**src/rtl/hazard_scoreboard.sv**
```systemverilog
// Hazard, forwarding and flush controller: a shifting in-flight scoreboard of
// downstream producers plus a single multicycle-unit (MUL/DIV) tracker.
module hazard_scoreboard #(
  parameter  int unsigned REG_ADDR_WIDTH = 5,
  parameter  int unsigned DEPTH          = 3,
  parameter  int unsigned ALU_READY      = 2,
  parameter  int unsigned LOAD_READY     = 3,
  parameter  int unsigned MC_CNT_WIDTH   = 6,
  localparam int unsigned FWD_SEL_WIDTH  = $clog2(DEPTH + 1)
) (
  input  logic                      clk,
  input  logic                      rst_n,
  input  logic                      issue_valid,
  input  logic [REG_ADDR_WIDTH-1:0] rs1_addr,
  input  logic [REG_ADDR_WIDTH-1:0] rs2_addr,
  input  logic                      rs1_used,
  input  logic                      rs2_used,
  input  logic [REG_ADDR_WIDTH-1:0] rd_addr,
  input  logic                      rd_wen,
  input  logic [1:0]                rd_kind,
  input  logic [MC_CNT_WIDTH-1:0]   mc_latency,
  input  logic                      br_taken,
  output logic                      stall_if,
  output logic                      flush_if,
  output logic                      flush_id,
  output logic [FWD_SEL_WIDTH-1:0]  forward_a_sel,
  output logic [FWD_SEL_WIDTH-1:0]  forward_b_sel,
  output logic                      mc_busy,
  output logic                      mc_wb_en,
  output logic [REG_ADDR_WIDTH-1:0] mc_wb_addr
);

  localparam int unsigned RDY_MAX   = (LOAD_READY > ALU_READY) ? LOAD_READY : ALU_READY;
  localparam int unsigned RDY_WIDTH = $clog2(RDY_MAX + 1);
  // Slot DEPTH is never compared (write-first register file), so only 1..DEPTH-1 are stored.
  localparam int unsigned NSLOT     = (DEPTH > 1) ? DEPTH - 1 : 1;
  localparam logic [1:0]  KIND_LOAD = 2'd1;
  localparam logic [1:0]  KIND_MC   = 2'd2;

  logic                      slot_valid_q [1:NSLOT];
  logic [REG_ADDR_WIDTH-1:0] slot_rd_q    [1:NSLOT];
  logic [RDY_WIDTH-1:0]      slot_rdy_q   [1:NSLOT];

  logic [MC_CNT_WIDTH-1:0]   mc_cnt_q, mc_cnt_d;
  logic [REG_ADDR_WIDTH-1:0] mc_rd_q, mc_rd_d;
  logic [FWD_SEL_WIDTH-1:0]  fwd_a_q, fwd_a_d;
  logic [FWD_SEL_WIDTH-1:0]  fwd_b_q, fwd_b_d;
  logic                      mc_busy_q, mc_wb_en_q;
  logic [REG_ADDR_WIDTH-1:0] mc_wb_addr_q;

  logic [FWD_SEL_WIDTH-1:0]  sel_a, sel_b;
  logic                      haz_a, haz_b, mc_haz;
  logic                      issued, is_mc, mc_pending;
  logic                      entry_valid;
  logic [RDY_WIDTH-1:0]      entry_rdy;
  logic [MC_CNT_WIDTH-1:0]   lat_eff;

  // Youngest matching producer wins: scan oldest to youngest, last hit sticks.
  always_comb begin : src_match
    sel_a = '0;
    haz_a = 1'b0;
    sel_b = '0;
    haz_b = 1'b0;
    for (int k = int'(DEPTH) - 1; k >= 1; k--) begin
      if (rs1_used && rs1_addr != '0 && slot_valid_q[k] && slot_rd_q[k] == rs1_addr) begin
        sel_a = FWD_SEL_WIDTH'(k + 1);
        haz_a = int'(slot_rdy_q[k]) > (k + 1);
      end
      if (rs2_used && rs2_addr != '0 && slot_valid_q[k] && slot_rd_q[k] == rs2_addr) begin
        sel_b = FWD_SEL_WIDTH'(k + 1);
        haz_b = int'(slot_rdy_q[k]) > (k + 1);
      end
    end
  end

  // Multicycle hazards only while the result is more than one cycle away.
  always_comb begin : mc_hazard
    mc_pending = mc_cnt_q > MC_CNT_WIDTH'(1);
    is_mc      = rd_kind == KIND_MC;
    mc_haz     = 1'b0;
    if (mc_pending) begin
      mc_haz = (rs1_used && rs1_addr != '0 && rs1_addr == mc_rd_q) ||
               (rs2_used && rs2_addr != '0 && rs2_addr == mc_rd_q) ||
               (rd_wen && mc_rd_q != '0 && rd_addr == mc_rd_q) ||
               is_mc;
    end
  end

  assign stall_if = issue_valid & ~br_taken & (haz_a | haz_b | mc_haz);
  assign flush_if = br_taken;
  assign flush_id = br_taken;
  assign issued   = issue_valid & ~stall_if & ~br_taken;

  always_comb begin : next_state
    entry_valid = issued && rd_wen && rd_addr != '0 && !is_mc;
    entry_rdy   = (rd_kind == KIND_LOAD) ? RDY_WIDTH'(LOAD_READY) : RDY_WIDTH'(ALU_READY);
    lat_eff     = (mc_latency == '0) ? MC_CNT_WIDTH'(1) : mc_latency;
    mc_cnt_d    = mc_cnt_q;
    mc_rd_d     = mc_rd_q;
    if (issued && is_mc) begin
      mc_cnt_d = lat_eff;
      mc_rd_d  = rd_addr;
    end else if (mc_cnt_q != '0) begin
      mc_cnt_d = mc_cnt_q - MC_CNT_WIDTH'(1);
    end
    fwd_a_d = issued ? sel_a : '0;
    fwd_b_d = issued ? sel_b : '0;
  end

  always_ff @(posedge clk or negedge rst_n) begin : slot_shift
    if (!rst_n) begin
      for (int k = 1; k <= int'(NSLOT); k++) begin
        slot_valid_q[k] <= 1'b0;
        slot_rd_q[k]    <= '0;
        slot_rdy_q[k]   <= '0;
      end
    end else begin
      for (int k = int'(NSLOT); k >= 2; k--) begin
        slot_valid_q[k] <= slot_valid_q[k-1];
        slot_rd_q[k]    <= slot_rd_q[k-1];
        slot_rdy_q[k]   <= slot_rdy_q[k-1];
      end
      slot_valid_q[1] <= entry_valid;
      slot_rd_q[1]    <= entry_valid ? rd_addr : '0;
      slot_rdy_q[1]   <= entry_valid ? entry_rdy : '0;
    end
  end

  // Status outputs are registered from next-state so they track mc_cnt exactly.
  always_ff @(posedge clk or negedge rst_n) begin : state_regs
    if (!rst_n) begin
      mc_cnt_q     <= '0;
      mc_rd_q      <= '0;
      fwd_a_q      <= '0;
      fwd_b_q      <= '0;
      mc_busy_q    <= 1'b0;
      mc_wb_en_q   <= 1'b0;
      mc_wb_addr_q <= '0;
    end else begin
      mc_cnt_q     <= mc_cnt_d;
      mc_rd_q      <= mc_rd_d;
      fwd_a_q      <= fwd_a_d;
      fwd_b_q      <= fwd_b_d;
      mc_busy_q    <= mc_cnt_d != '0;
      mc_wb_en_q   <= mc_cnt_d == MC_CNT_WIDTH'(1);
      mc_wb_addr_q <= (mc_cnt_d == MC_CNT_WIDTH'(1)) ? mc_rd_d : '0;
    end
  end

  assign forward_a_sel = fwd_a_q;
  assign forward_b_sel = fwd_b_q;
  assign mc_busy       = mc_busy_q;
  assign mc_wb_en      = mc_wb_en_q;
  assign mc_wb_addr    = mc_wb_addr_q;

endmodule

```
**config.mk**
```make
export PLATFORM = ihp-sg13g2
export DESIGN_NAME = hazard_scoreboard
export DESIGN_NICKNAME = d
export VERILOG_FILES = /design/src/rtl/hazard_scoreboard.sv
export SDC_FILE = /design/constraint.sdc
export NUM_CORES = 1
export LEC_CHECK = 0
export BUFFER_PORTS_ARGS = -buffer_cell sg13g2_buf_2
export CAP_MARGIN = 25
export CORE_ASPECT_RATIO = 2
export CORE_UTILIZATION = 35
export CTS_BUF_LIST = sg13g2_buf_2
export DETAILED_ROUTE_END_ITERATION = 6
export MAX_ROUTING_LAYER = Metal4
export PLACE_DENSITY = 0.53
export SYNTH_ARGS = -nofsm -noshare
export SYNTH_HDL_FRONTEND = slang
export SYNTH_SLANG_ARGS = --single-unit
```
**constraint.sdc**
```tcl
create_clock -name clk -period 1.6 [get_ports clk]
set_clock_uncertainty 0.15 [all_clocks]
set_input_delay 0.32 -clock clk [delete_from_list [all_inputs] [get_ports clk]]
set_output_delay 0.32 -clock clk [all_outputs]
set_load 0.005 [all_outputs]
```
After elaboration in Yosys (flattened, before gate mapping)
Index checks and enable logic that the tools add are counted.

cells by class
  add/sub/neg operators = 1
  order comparisons = 2
  eq/ne operators = 10
  muxes and demuxes = 17
  bitwise logic cells = 8
  reductions and logical operators = 29

operators with widths
  operator                                                        number
  equality test 5 bit                                             7
  nonzero test 5 bit                                              4
  logical AND 1 bit                                               18
  2-to-1 mux 6 bit                                                3
  2-to-1 mux 5 bit                                                3
  2-to-1 mux 2 bit                                                7
  nonzero test 6 bit                                              2
  equality test 6 x 1 -> 1 bit (second input constant)            1
  greater-than comparator 6 x 1 -> 1 bit (second input constant)  1
  logical NOT 6 bit                                               1
  subtractor 6 x 1 -> 6 bit (second input constant)               1
  bitwise AND 1 bit                                               4
  2-to-1 mux 1 bit                                                4
  logical OR 1 bit                                                3
  equality test 2 x 1 -> 1 bit (second input constant)            1
  equality test 2 bit (second input constant)                     1
  greater-than comparator 2 bit (second input constant)           1
  inverter 1 bit                                                  2
  bitwise OR 1 bit                                                2
  logical NOT 1 bit                                               1

storage, ports and cells
  register bits = 36
  input bits = 30
  output and inout bits = 14

Longest topological paths before layout
Gate-level depths: netlist (run 1).

  depth in word-level cells = 16
  gate-level depth with buffers = 6
  depth with buffers taken out = 5

Worst setup path before layout (run 1)
OpenSTA, ideal clock, no wires.

  kind = input-to-output
  start = input rs1_addr[0]
  end = output stall_if
  data arrival time = 1003 ps
  required time = 1130 ps
  path slack = 127 ps
  stages on the path = 5
  path through = xor2_1 nor4_2 a22oi_1 nor2_2 a21o_1

on the way
  longest elaborated chain between the ends = 9

ends and longest elaborated chain
  item                   line    text
  start: declaration     14      input logic [REG_ADDR_WIDTH-1:0] rs1_addr,
  nonzero test 5 bit     65, 82
  logical AND 1 bit      65, 82
  logical AND 1 bit      82      mc_haz = (rs1_used && rs1_addr != '0 && rs1_addr == mc_rd_q) ||
  logical OR 1 bit       82
  logical OR 1 bit       83      (rs2_used && rs2_addr != '0 && rs2_addr == mc_rd_q) ||
  logical OR 1 bit       84      (rd_wen && mc_rd_q != '0 && rd_addr == mc_rd_q) ||
  2-to-1 mux 1 bit       81      if (mc_pending) begin
  bitwise OR 1 bit (*)   89      assign stall_if = issue_valid & ~br_taken & (haz_a | haz_b | mc_haz);
  bitwise AND 1 bit (*)  89
  end: declaration       23      output logic stall_if,

Every way passes the cells marked *; elsewhere a longest branch is shown, timed or not.

Final worst setup path (run 1)
  start = register slot_rd_q[6] (netlist bit)
  end = output stall_if

on the way
  longest elaborated chain between the ends = 6

ends and longest elaborated chain
  item                                           line    text
  start: declaration                             41      logic [REG_ADDR_WIDTH-1:0] slot_rd_q [1:NSLOT];
  start signal: indexed assignment               120     slot_rd_q[k] <= slot_rd_q[k-1];
  equality test 5 bit, on equally long branches  65, 69
  logical AND 1 bit, on equally long branches    65, 69
  2-to-1 mux 1 bit, on equally long branches     65, 69
  bitwise OR 1 bit (*) (2 in series)             89
  bitwise AND 1 bit (*)                          89

Marked as above.

==> results of run 1 <==
[registers in the layout (all words and copies together), names as in the netlist]
signal	cells
mc_busy	1
mc_wb_addr	5
mc_rd_q	5
mc_cnt_q	6
forward_b_sel	2
forward_a_sel	2
slot_rdy_q	2
slot_valid_q	1
mc_wb_en	1
slot_rd_q	10
[cell type report]
type / instances / area [um^2] / area share
timing repair buffer: 103 / 898 / 0.197
clock inverter: 5 / 27.2 / 0.00598
inverter: 14 / 76.2 / 0.0167
multi-input combinational: 152 / 1740 / 0.382
clock buffer: 9 / 81.6 / 0.0179
sequential: 35 / 1730 / 0.380
[report_power, final]
part,switching [mW],internal (mW)
Sequential,0.00411,1.17
Clock,0.195,0.120
Combinational,0.0762,0.0662
[routing by layer]
metal / global-route usage / share of wire
Metal3: 0.0760 / 0.32
Metal5: - / 0
Metal2: 0.207 / 0.58
Metal4: 0.00500 / 0.098
[critical path: stages (launching register included)]
cell,delay [ns]
dfrbpq_2,0.21
or2_1,0.11
a221oi_1,0.17
buf_1,0.12
a22oi_1,0.09
nor2_2,0.08
a21o_1,0.13
buf_2,0.08
[path summary, 6_finish.rpt]
check	start	to	slack (ns)	depth (start not counted)
min in group asynchronous	rst_n	mc_wb_addr[2]	0.16	1
setup reg to reg	slot_rd_q[6]	forward_a_sel[1]	0.09	12
max in group asynchronous	rst_n	slot_rd_q[3]	0.82	2
hold / removal	slot_rd_q[7]	slot_rd_q[2]	0.09	0
setup / recovery	slot_rd_q[6]	stall_if	-0.1	7
hold reg to reg	slot_rd_q[7]	slot_rd_q[2]	0.09	0
[synthesized netlist by cell type, types with 3 or more instances]
library cell / number / share of area
dfrbpq_1: 35 / 0.48
nand3b_1: 4 / 0.014
and2_1: 3 / 0.0076
mux2_1: 4 / 0.020
nand2_1: 15 / 0.031
xor2_1: 28 / 0.11
nor4_1: 10 / 0.031
inv_1: 14 / 0.021
o21ai_1: 19 / 0.048
buf_1: 3 / 0.0061
or2_1: 6 / 0.015
a21o_1: 3 / 0.011
nand3_1: 11 / 0.028
nor3_1: 11 / 0.028
nor2b_1: 4 / 0.010
nor4_2: 4 / 0.024
a21oi_1: 10 / 0.025
a221oi_1: 5 / 0.020
[cells by family after synthesis]
kind of cell / Yosys count / share of synthesized area
flip-flops: 35 / 0.482
AO/OA/AOI/OAI: 39 / 0.111
buffers and inverters: 20 / 0.0382
multiplexers: 5 / 0.0260
AND/OR/NAND/NOR: 78 / 0.221
XOR/XNOR: 30 / 0.122
[stage by stage]
step,worst slack (ns),utilization,cell area (um^2),cells
floorplan,0.127,-,3560,207
global placement,-0.0557,0.427,4240,289
detailed placement,-0.0544,0.427,4240,289
CTS,-0.0812,0.462,4590,330
global route,-0.195,0.458,4550,318
finish,-0.0965,0.458,4550,318
[timing repair]
action,CTS,global route
setup buffers,27,3
pin swaps,10,11
setup endpoints to repair,1,30
resized for setup,13,7
==> metrics.md, run 1 <==
| Metric | Value |
|---|---|
| Synth warnings | 1 |
| Die H | 178 um |
| Post-synthesis register bit count | 35 |
| CP Capture Type | primary output |
| Leak | 349 nW |
| Vias | 1906 |
| Starting density of the core | 0.358 |
| GRT overflow | 0 |
| Worst Max-Slew Pin Slew | 0.321 ns |
| # Taps | 0 |
| Slew headroom | 0.872 |
| Number of diodes | 0 |
| NumNets Final | 345 |
| Fmax | 589 MHz |
| Post-DP HPWL | 7080 um |
| Root Driver | buf_2 |
| Final hold vios | 0 |
| PwrDens | 359 mW/mm^2 |
| Reg clk slew, reported paths | 0.06 ns |
| CTS sink cnt | 35 |
| IO Port Bufs | 43 |
| Post-synthesis cell area | 0.00356 mm^2 |
| Total length of routed wires | 8730 um |
| Top Ports | 44 |
| CTS Buf Count | 9 |
| Final ANT Viol Nets | 0 |
| Core box area | 0.00994 mm^2 |
| H-tree depth | 3 |
| Final GP Congestion | 0.644 |
| Die area | 0.0189 mm^2 |
| Drt pass-1 iters | 4 |
| Synthesized instance count | 207 |
| Ys flop type | dfrbpq_1 |
| Pin count of the biggest net entering global routing | 9 |
| Cts hold-fix bufs | 0 |
| Most frequent cells in the layout | buf_2, buf_1, xor2_1 |
| Outcome | finished with violations |
| Crit Path Max Fanout | 4 |
| Tmin final | 1.70 ns |
| RSZ-0062 raised after global routing | true |
| CP startpoint kind | register |
| DRT iter0 DRCs | 166 |
| Sequential fraction of the synthesis area | 0.482 |
| Final Power | 1.63 mW |
| Post-DR vias/cell | 5.99 |
| Fillers | 641 |
| Number of global-route vias before repair | 1893 |
| Crit Path Category | reg -> out |
| DR DRC count | 0 |
| Clk buf depth | 2 |
| Synth cell types | 28 |
| Failing checks | negative setup slack |
| Metal3 wire len | 2830 um |
| Row cnt | 37 |
| Share of cells above drive strength 1 | 0.252 |
| Peak supply drop | 2130 uV |
| CP required | 1.13 ns |
| Worst skew pair latency | 0.24 ns |
| Syn Area/Cell | 17.2 um^2 |
| Worst Hold Slack | 0.0891 ns |
| Die width | 106 um |
| First-pass GRT wire length | 13300 um |
| CTS tree | done |
| Max-fanout violation count | 0 |
| Initial antenna violation count | 0 |
| Critical path arrival | 1.23 ns |
| Wire per inst | 27.4 um |
| Commonest non-fill, non-tap cell in the layout | buf_2 |
| Hold WC Path Type | reg -> reg |
| Metal4 WL post-DR | 858 um |
| Overall Global Routing Usage | 0.0943 |
| Final setup margin | -0.0965 ns |
| DRT Metal2 WL | 5040 um |
| Max_cap viols | 0 |
| # setup viols final | 1 |
| Syn nets | 237 |
| Period Utilization, post-route | 1.06 |
| Area growth, synth to finish | 27.8% |
| Slew Limit Fails | 0 |
| Fin Setup TNS | -0.0965 ns |
Power figures use the tool's default switching activity.
==> run 2: changes to the inputs <==
- CTS_BUF_LIST: sg13g2_buf_2 -> sg13g2_buf_4
==> run 2 against run 1 <==
Net effect: the flow still finishes with violations (negative setup slack); highest routed layer unchanged; critical endpoint unchanged; final cell count is 0.63% higher; core utilization increased by 0.66 points; non-clock buffer count rose by 2.
==> metrics.md, run 2 (same netlist as run 1, synthesis figures left out) <==
| Metric | Value |
|---|---|
| Final setup margin | -0.0764 ns |
| Total length of routed wires | 8770 um |
| Post-DP HPWL | 7080 um |
| CP Capture Type | primary output |
| GRT overflow | 0 |
| Hold WC Path Type | reg -> reg |
| Regs by FF count | slot_rd_q x10, mc_cnt_q x6 |
| Starting density of the core | 0.358 |
| R2R depth | 8 |
| H-tree depth | 3 |
| Slew Limit Fails | 0 |
| DRT iter0 DRCs | 142 |
| Vias | 1911 |
| R2R Setup Slk | 0.12 ns |
| Max reg flops | 10 |
| Row cnt | 37 |
| Crit Path Category | reg -> out |
| Number of global-route vias before repair | 1903 |
| Crit Path Max Fanout | 4 |
| # Taps | 0 |
| IO Port Bufs | 43 |
| Tmin final | 1.68 ns |
| Peak supply drop | 6020 uV |
| Most frequent cells in the layout | buf_1, buf_2, xor2_1 |
| Critical path endpoint | stall_if |
| Period Utilization, post-route | 1.05 |
| Commonest non-fill, non-tap cell in the layout | buf_1 |
| CTS Buf Count | 9 |
| CTS sink cnt | 35 |
| Clk buf depth | 2 |
| Root Driver | buf_4 |
| CP required | 1.13 ns |
| Area growth, synth to finish | 29.7% |
| # setup viols final | 1 |
| Crit path from | slot_rd_q[6] |
| Drt pass-1 iters | 4 |
| Critical path arrival | 1.21 ns |
| Worst Hold Slack | 0.0851 ns |
| Outcome | finished with violations |
| Die width | 106 um |
| Final ANT Viol Nets | 0 |
| Worst Max-Slew Pin Slew | 0.318 ns |
| Die area | 0.0189 mm^2 |
| Top Ports | 44 |
| Number of diodes | 0 |
| Reg2reg end | mc_rd_q[4] |
| Wire per inst | 27.4 um |
| NumNets Final | 347 |
| Pin count of the biggest net entering global routing | 9 |
| Worst skew pair latency | 0.22 ns |
| CP startpoint kind | register |
| RSZ-0062 raised after global routing | true |
| Final hold vios | 0 |
| First-pass GRT wire length | 13200 um |
| Initial antenna violation count | 0 |
| Slew headroom | 0.873 |
| Failing checks | negative setup slack |
| Share of cells above drive strength 1 | 0.247 |
| Post-DR vias/cell | 5.97 |
| PwrDens | 378 mW/mm^2 |
| Leak | 346 nW |
| Reg clk slew, reported paths | 0.04 ns |
| Die H | 178 um |
| Setup Slack @ Placement | -0.0544 ns |
| RR Startpoint | slot_rd_q[6] |
| Util after Layout | 0.465 |
| Overall Global Routing Usage | 0.0947 |
| Largest Register | slot_rd_q |
| CTS tree | done |
| DR DRC count | 0 |
| Core box area | 0.00994 mm^2 |
| Fmax | 597 MHz |
| Max_cap viols | 0 |
| Cts hold-fix bufs | 0 |
| Final GP Congestion | 0.644 |
| Max-fanout violation count | 0 |
run 2: cell count changes in the layout (fill, tap and decap cells not counted), sizes merged:
cell  change
buf       +2
run 2: repair_timing:
action / CTS / global route
resized for setup: 14 / 4
setup buffers: 27 / 4
endpoints found under the setup margin: 1 / 30
pin swaps: 10 / 7
run 2: final cells by class:
class,instances,area [um^2]
fillers,638,5320
clock inverters,5,27.2
flip-flops and latches,35,1730
inverters,14,76.2
clock buffers,9,131
repair buffers,105,904
multi-input cells,152,1750
run 2: power breakdown:
part           switching (mW)  internal [mW]
logic                  0.0768         0.0650
registers             0.00411           1.18
clock network           0.205          0.215
run 2: worst max-delay path, stage by stage (launching register included):
cell and delay, ns:
dfrbpq_2 0.21, or2_1 0.11, a221oi_1 0.18, buf_1 0.11, a22oi_1 0.09, nor2_2 0.08
a21o_1 0.13, buf_2 0.08
run 2: worst min-delay path by stage:
stage                       start               to  slack [ns]  cells past startpoint
global route         slot_rd_q[9]     slot_rd_q[4]        0.09                      0
detailed placement   slot_rd_q[8]     slot_rd_q[3]        0.09                      0
floorplan           slot_rdy_q[3]  slot_valid_q[0]        0.06                      0
CTS                  slot_rd_q[7]     slot_rd_q[2]        0.08                      0
finish               slot_rd_q[7]     slot_rd_q[2]        0.09                      0
global placement     slot_rd_q[8]     slot_rd_q[3]        0.09                      0
run 2: metal layers:
layer / part of all wire / routed length [um] / track usage / vias to the layer above
Metal2: 0.60 / 5310 / 0.202 / 860
Metal5: 0 / 0 / - / -
Metal4: 0.068 / 595 / 0.00926 / 0
Metal1: - / - / - / 982
Metal3: 0.33 / 2870 / 0.0774 / 69
run 2: through the flow:
step	std cells	power [mW]	setup TNS, ns	instance area [um^2]
2_1_floorplan	207	1.24	0	3560
3_3_place_gp	289	1.33	-0.292	4240
3_5_place_dp	289	1.33	-0.150	4240
4_1_cts	330	1.76	-0.189	4650
5_1_grt	320	1.81	-0.162	4620
6_report	320	1.74	-0.0764	4620
==> run 3: changes to the inputs <==
- CTS_BUF_LIST: sg13g2_buf_4 -> not set
==> run 3 against run 2 <==
Net effect: the run still ends with negative setup slack unresolved; global-route usage grew 0.44 points; first-iteration DRC count is 15% higher; maximum frequency down 2.5%; die area stayed put; core utilization rose by 3.3 points; routed wire length up 5.0%; clock power increased by 57%; highest routed layer unchanged.
==> metrics.md, run 3 (same netlist as run 1, synthesis figures left out) <==
| Metric | Value |
|---|---|
| Drt pass-1 iters | 4 |
| Root Driver | buf_8 |
| # setup viols final | 2 |
| Wire per inst | 27.6 um |
| FF/Latch Area | 0.00173 mm^2 |
| # Taps | 0 |
| GRT overflow | 0 |
| Hold EP | slot_rd_q[3] |
| Cts hold-fix bufs | 0 |
| Metal4 WL post-DR | 903 um |
| NumNets Final | 361 |
| Placed cells | 289 |
| Post-DR vias/cell | 6.04 |
| Row cnt | 37 |
| Leak | 335 nW |
| CTS Buf Count | 9 |
| CTS sink cnt | 35 |
| Hold WC Path Type | reg -> reg |
| Clk buf depth | 2 |
| Overall Global Routing Usage | 0.0990 |
| Max-fanout violation count | 0 |
| CP startpoint kind | input port |
| Final hold vios | 0 |
| Crit Path Category | in -> out |
| Total length of routed wires | 9210 um |
| RR Startpoint | slot_rd_q[8] |
| DR DRC count | 0 |
| Post-DP HPWL | 7080 um |
| Largest Register | slot_rd_q |
| Starting density of the core | 0.358 |
| CP required | 1.13 ns |
| Die width | 106 um |
| Share of cells above drive strength 1 | 0.249 |
| Area growth, synth to finish | 38.7% |
| IO Port Bufs | 43 |
| Number of diodes | 0 |
| Vias | 2018 |
| Final ANT Viol Nets | 0 |
| CTS tree | done |
| H-tree depth | 3 |
| Slew Limit Fails | 0 |
| Core box area | 0.00994 mm^2 |
| Commonest non-fill, non-tap cell in the layout | buf_1 |
| Reg2reg end | forward_b_sel[1] |
| Slew headroom | 0.876 |
| Reg clk slew, reported paths | 0.03 ns |
| Outcome | finished with violations |
| Non-filler cells in the finished layout | 334 |
| Final Power | 2.01 mW |
| Worst skew pair latency | 0.17 ns |
| Area of the multi-input gates | 0.00177 mm^2 |
| Max reg flops | 10 |
| Max_cap viols | 0 |
| R2R depth | 12 |
| Period Utilization, post-route | 1.07 |
| Final setup margin | -0.120 ns |
| DRT iter0 DRCs | 163 |
| Placed Area | 0.00424 mm^2 |
| Fmax | 581 MHz |
| Peak supply drop | 4680 uV |
| Setup Slack @ Placement | -0.0544 ns |
| Final GP Congestion | 0.644 |
| Die H | 178 um |
| Critical path arrival | 1.25 ns |
| DRT Metal2 WL | 5440 um |
| Min-delay src | slot_rd_q[8] |
| Fillers | 613 |
| Crit Path Max Fanout | 3 |
| R2R Setup Slk | 0.02 ns |
| Top Ports | 44 |
| RSZ-0062 raised after global routing | true |
| Tmin final | 1.72 ns |
| Regs by FF count | slot_rd_q x10, mc_cnt_q x6 |
| Metal3 wire len | 2870 um |
| Number of global-route vias before repair | 1921 |
| Failing checks | negative setup slack |
| Design area | 0.00494 mm^2 |
| Hold path depth | 0 |
| First-pass GRT wire length | 13900 um |
| Initial antenna violation count | 0 |
| Worst Max-Slew Pin Slew | 0.310 ns |
| PwrDens | 406 mW/mm^2 |
| CP Capture Type | primary output |
| Most frequent cells in the layout | buf_1, buf_2, dfrbpq_1 |
| Pin count of the biggest net entering global routing | 9 |
| Die area | 0.0189 mm^2 |
[run 3: changes by cell type in the layout (fill, tap and decap cells not counted), sizes merged]
cell	change
buf	+14
[run 3: critical path, cell delays in order]
cell     delay [ns]
buf_8          0.06
xor2_1         0.11
nor4_2         0.20
buf_1          0.12
a22oi_1        0.07
buf_1          0.10
nor2_2         0.06
a21o_1         0.13
buf_2          0.08
[run 3: worst max path at each step]
| stage | startpoint | endpoint | slack [ns] | depth (start not counted) |
|---|---|---|---|---|
| 6_report | rs2_addr[1] | stall_if | -0.12 | 9 |
| 5_1_grt | rs2_addr[3] | stall_if | -0.17 | 9 |
| 4_1_cts | slot_rdy_q[3] | stall_if | 0.002 | 6 |
| 3_5_place_dp | rs2_addr[2] | stall_if | -0.05 | 8 |
| 3_3_place_gp | rs1_addr[2] | stall_if | -0.06 | 7 |
| 2_1_floorplan | rs1_addr[0] | stall_if | 0.13 | 5 |
[run 3: per-stage QoR]
stage	hold slack, ns	setup TNS, ns	utilization
2_1_floorplan	0.0623	0	-
3_5_place_dp	0.0903	-0.150	0.427
5_1_grt	0.0757	-0.696	0.497
4_1_cts	0.0814	0	0.489
3_3_place_gp	0.0902	-0.292	0.427
6_report	0.0748	-0.124	0.497
[run 3: final cells by class]
type | count | share of cell area
Clock buffer | 9 | 0.0430
Clock inverter | 5 | 0.00551
Inverter | 14 | 0.0154
Multi-Input combinational cell | 152 | 0.359
Sequential cell | 35 | 0.349
Timing Repair Buffer | 119 | 0.228
[run 3: power by group]
group | internal, mW | total, mW | switching, mW
Sequential | 1.18 | 1.19 | 0.00395
Combinational | 0.0795 | 0.160 | 0.0806
Clock | 0.421 | 0.660 | 0.239
Total | 1.68 | 2.01 | 0.323
[run 3: layer usage]
layer,global-route usage,part of all wire,up-vias
Metal3,0.0764,0.31,115
Metal2,0.217,0.59,885
Metal4,0.0100,0.098,0
Metal5,-,0,-
Metal1,-,-,1018
[run 3: repair_timing]
action / 4_1_cts / 5_1_grt
endpoints found under the setup margin: 1 / 30
setup buffers: 34 / 7
pin swaps: 14 / 10
gates resized for setup: 14 / 15
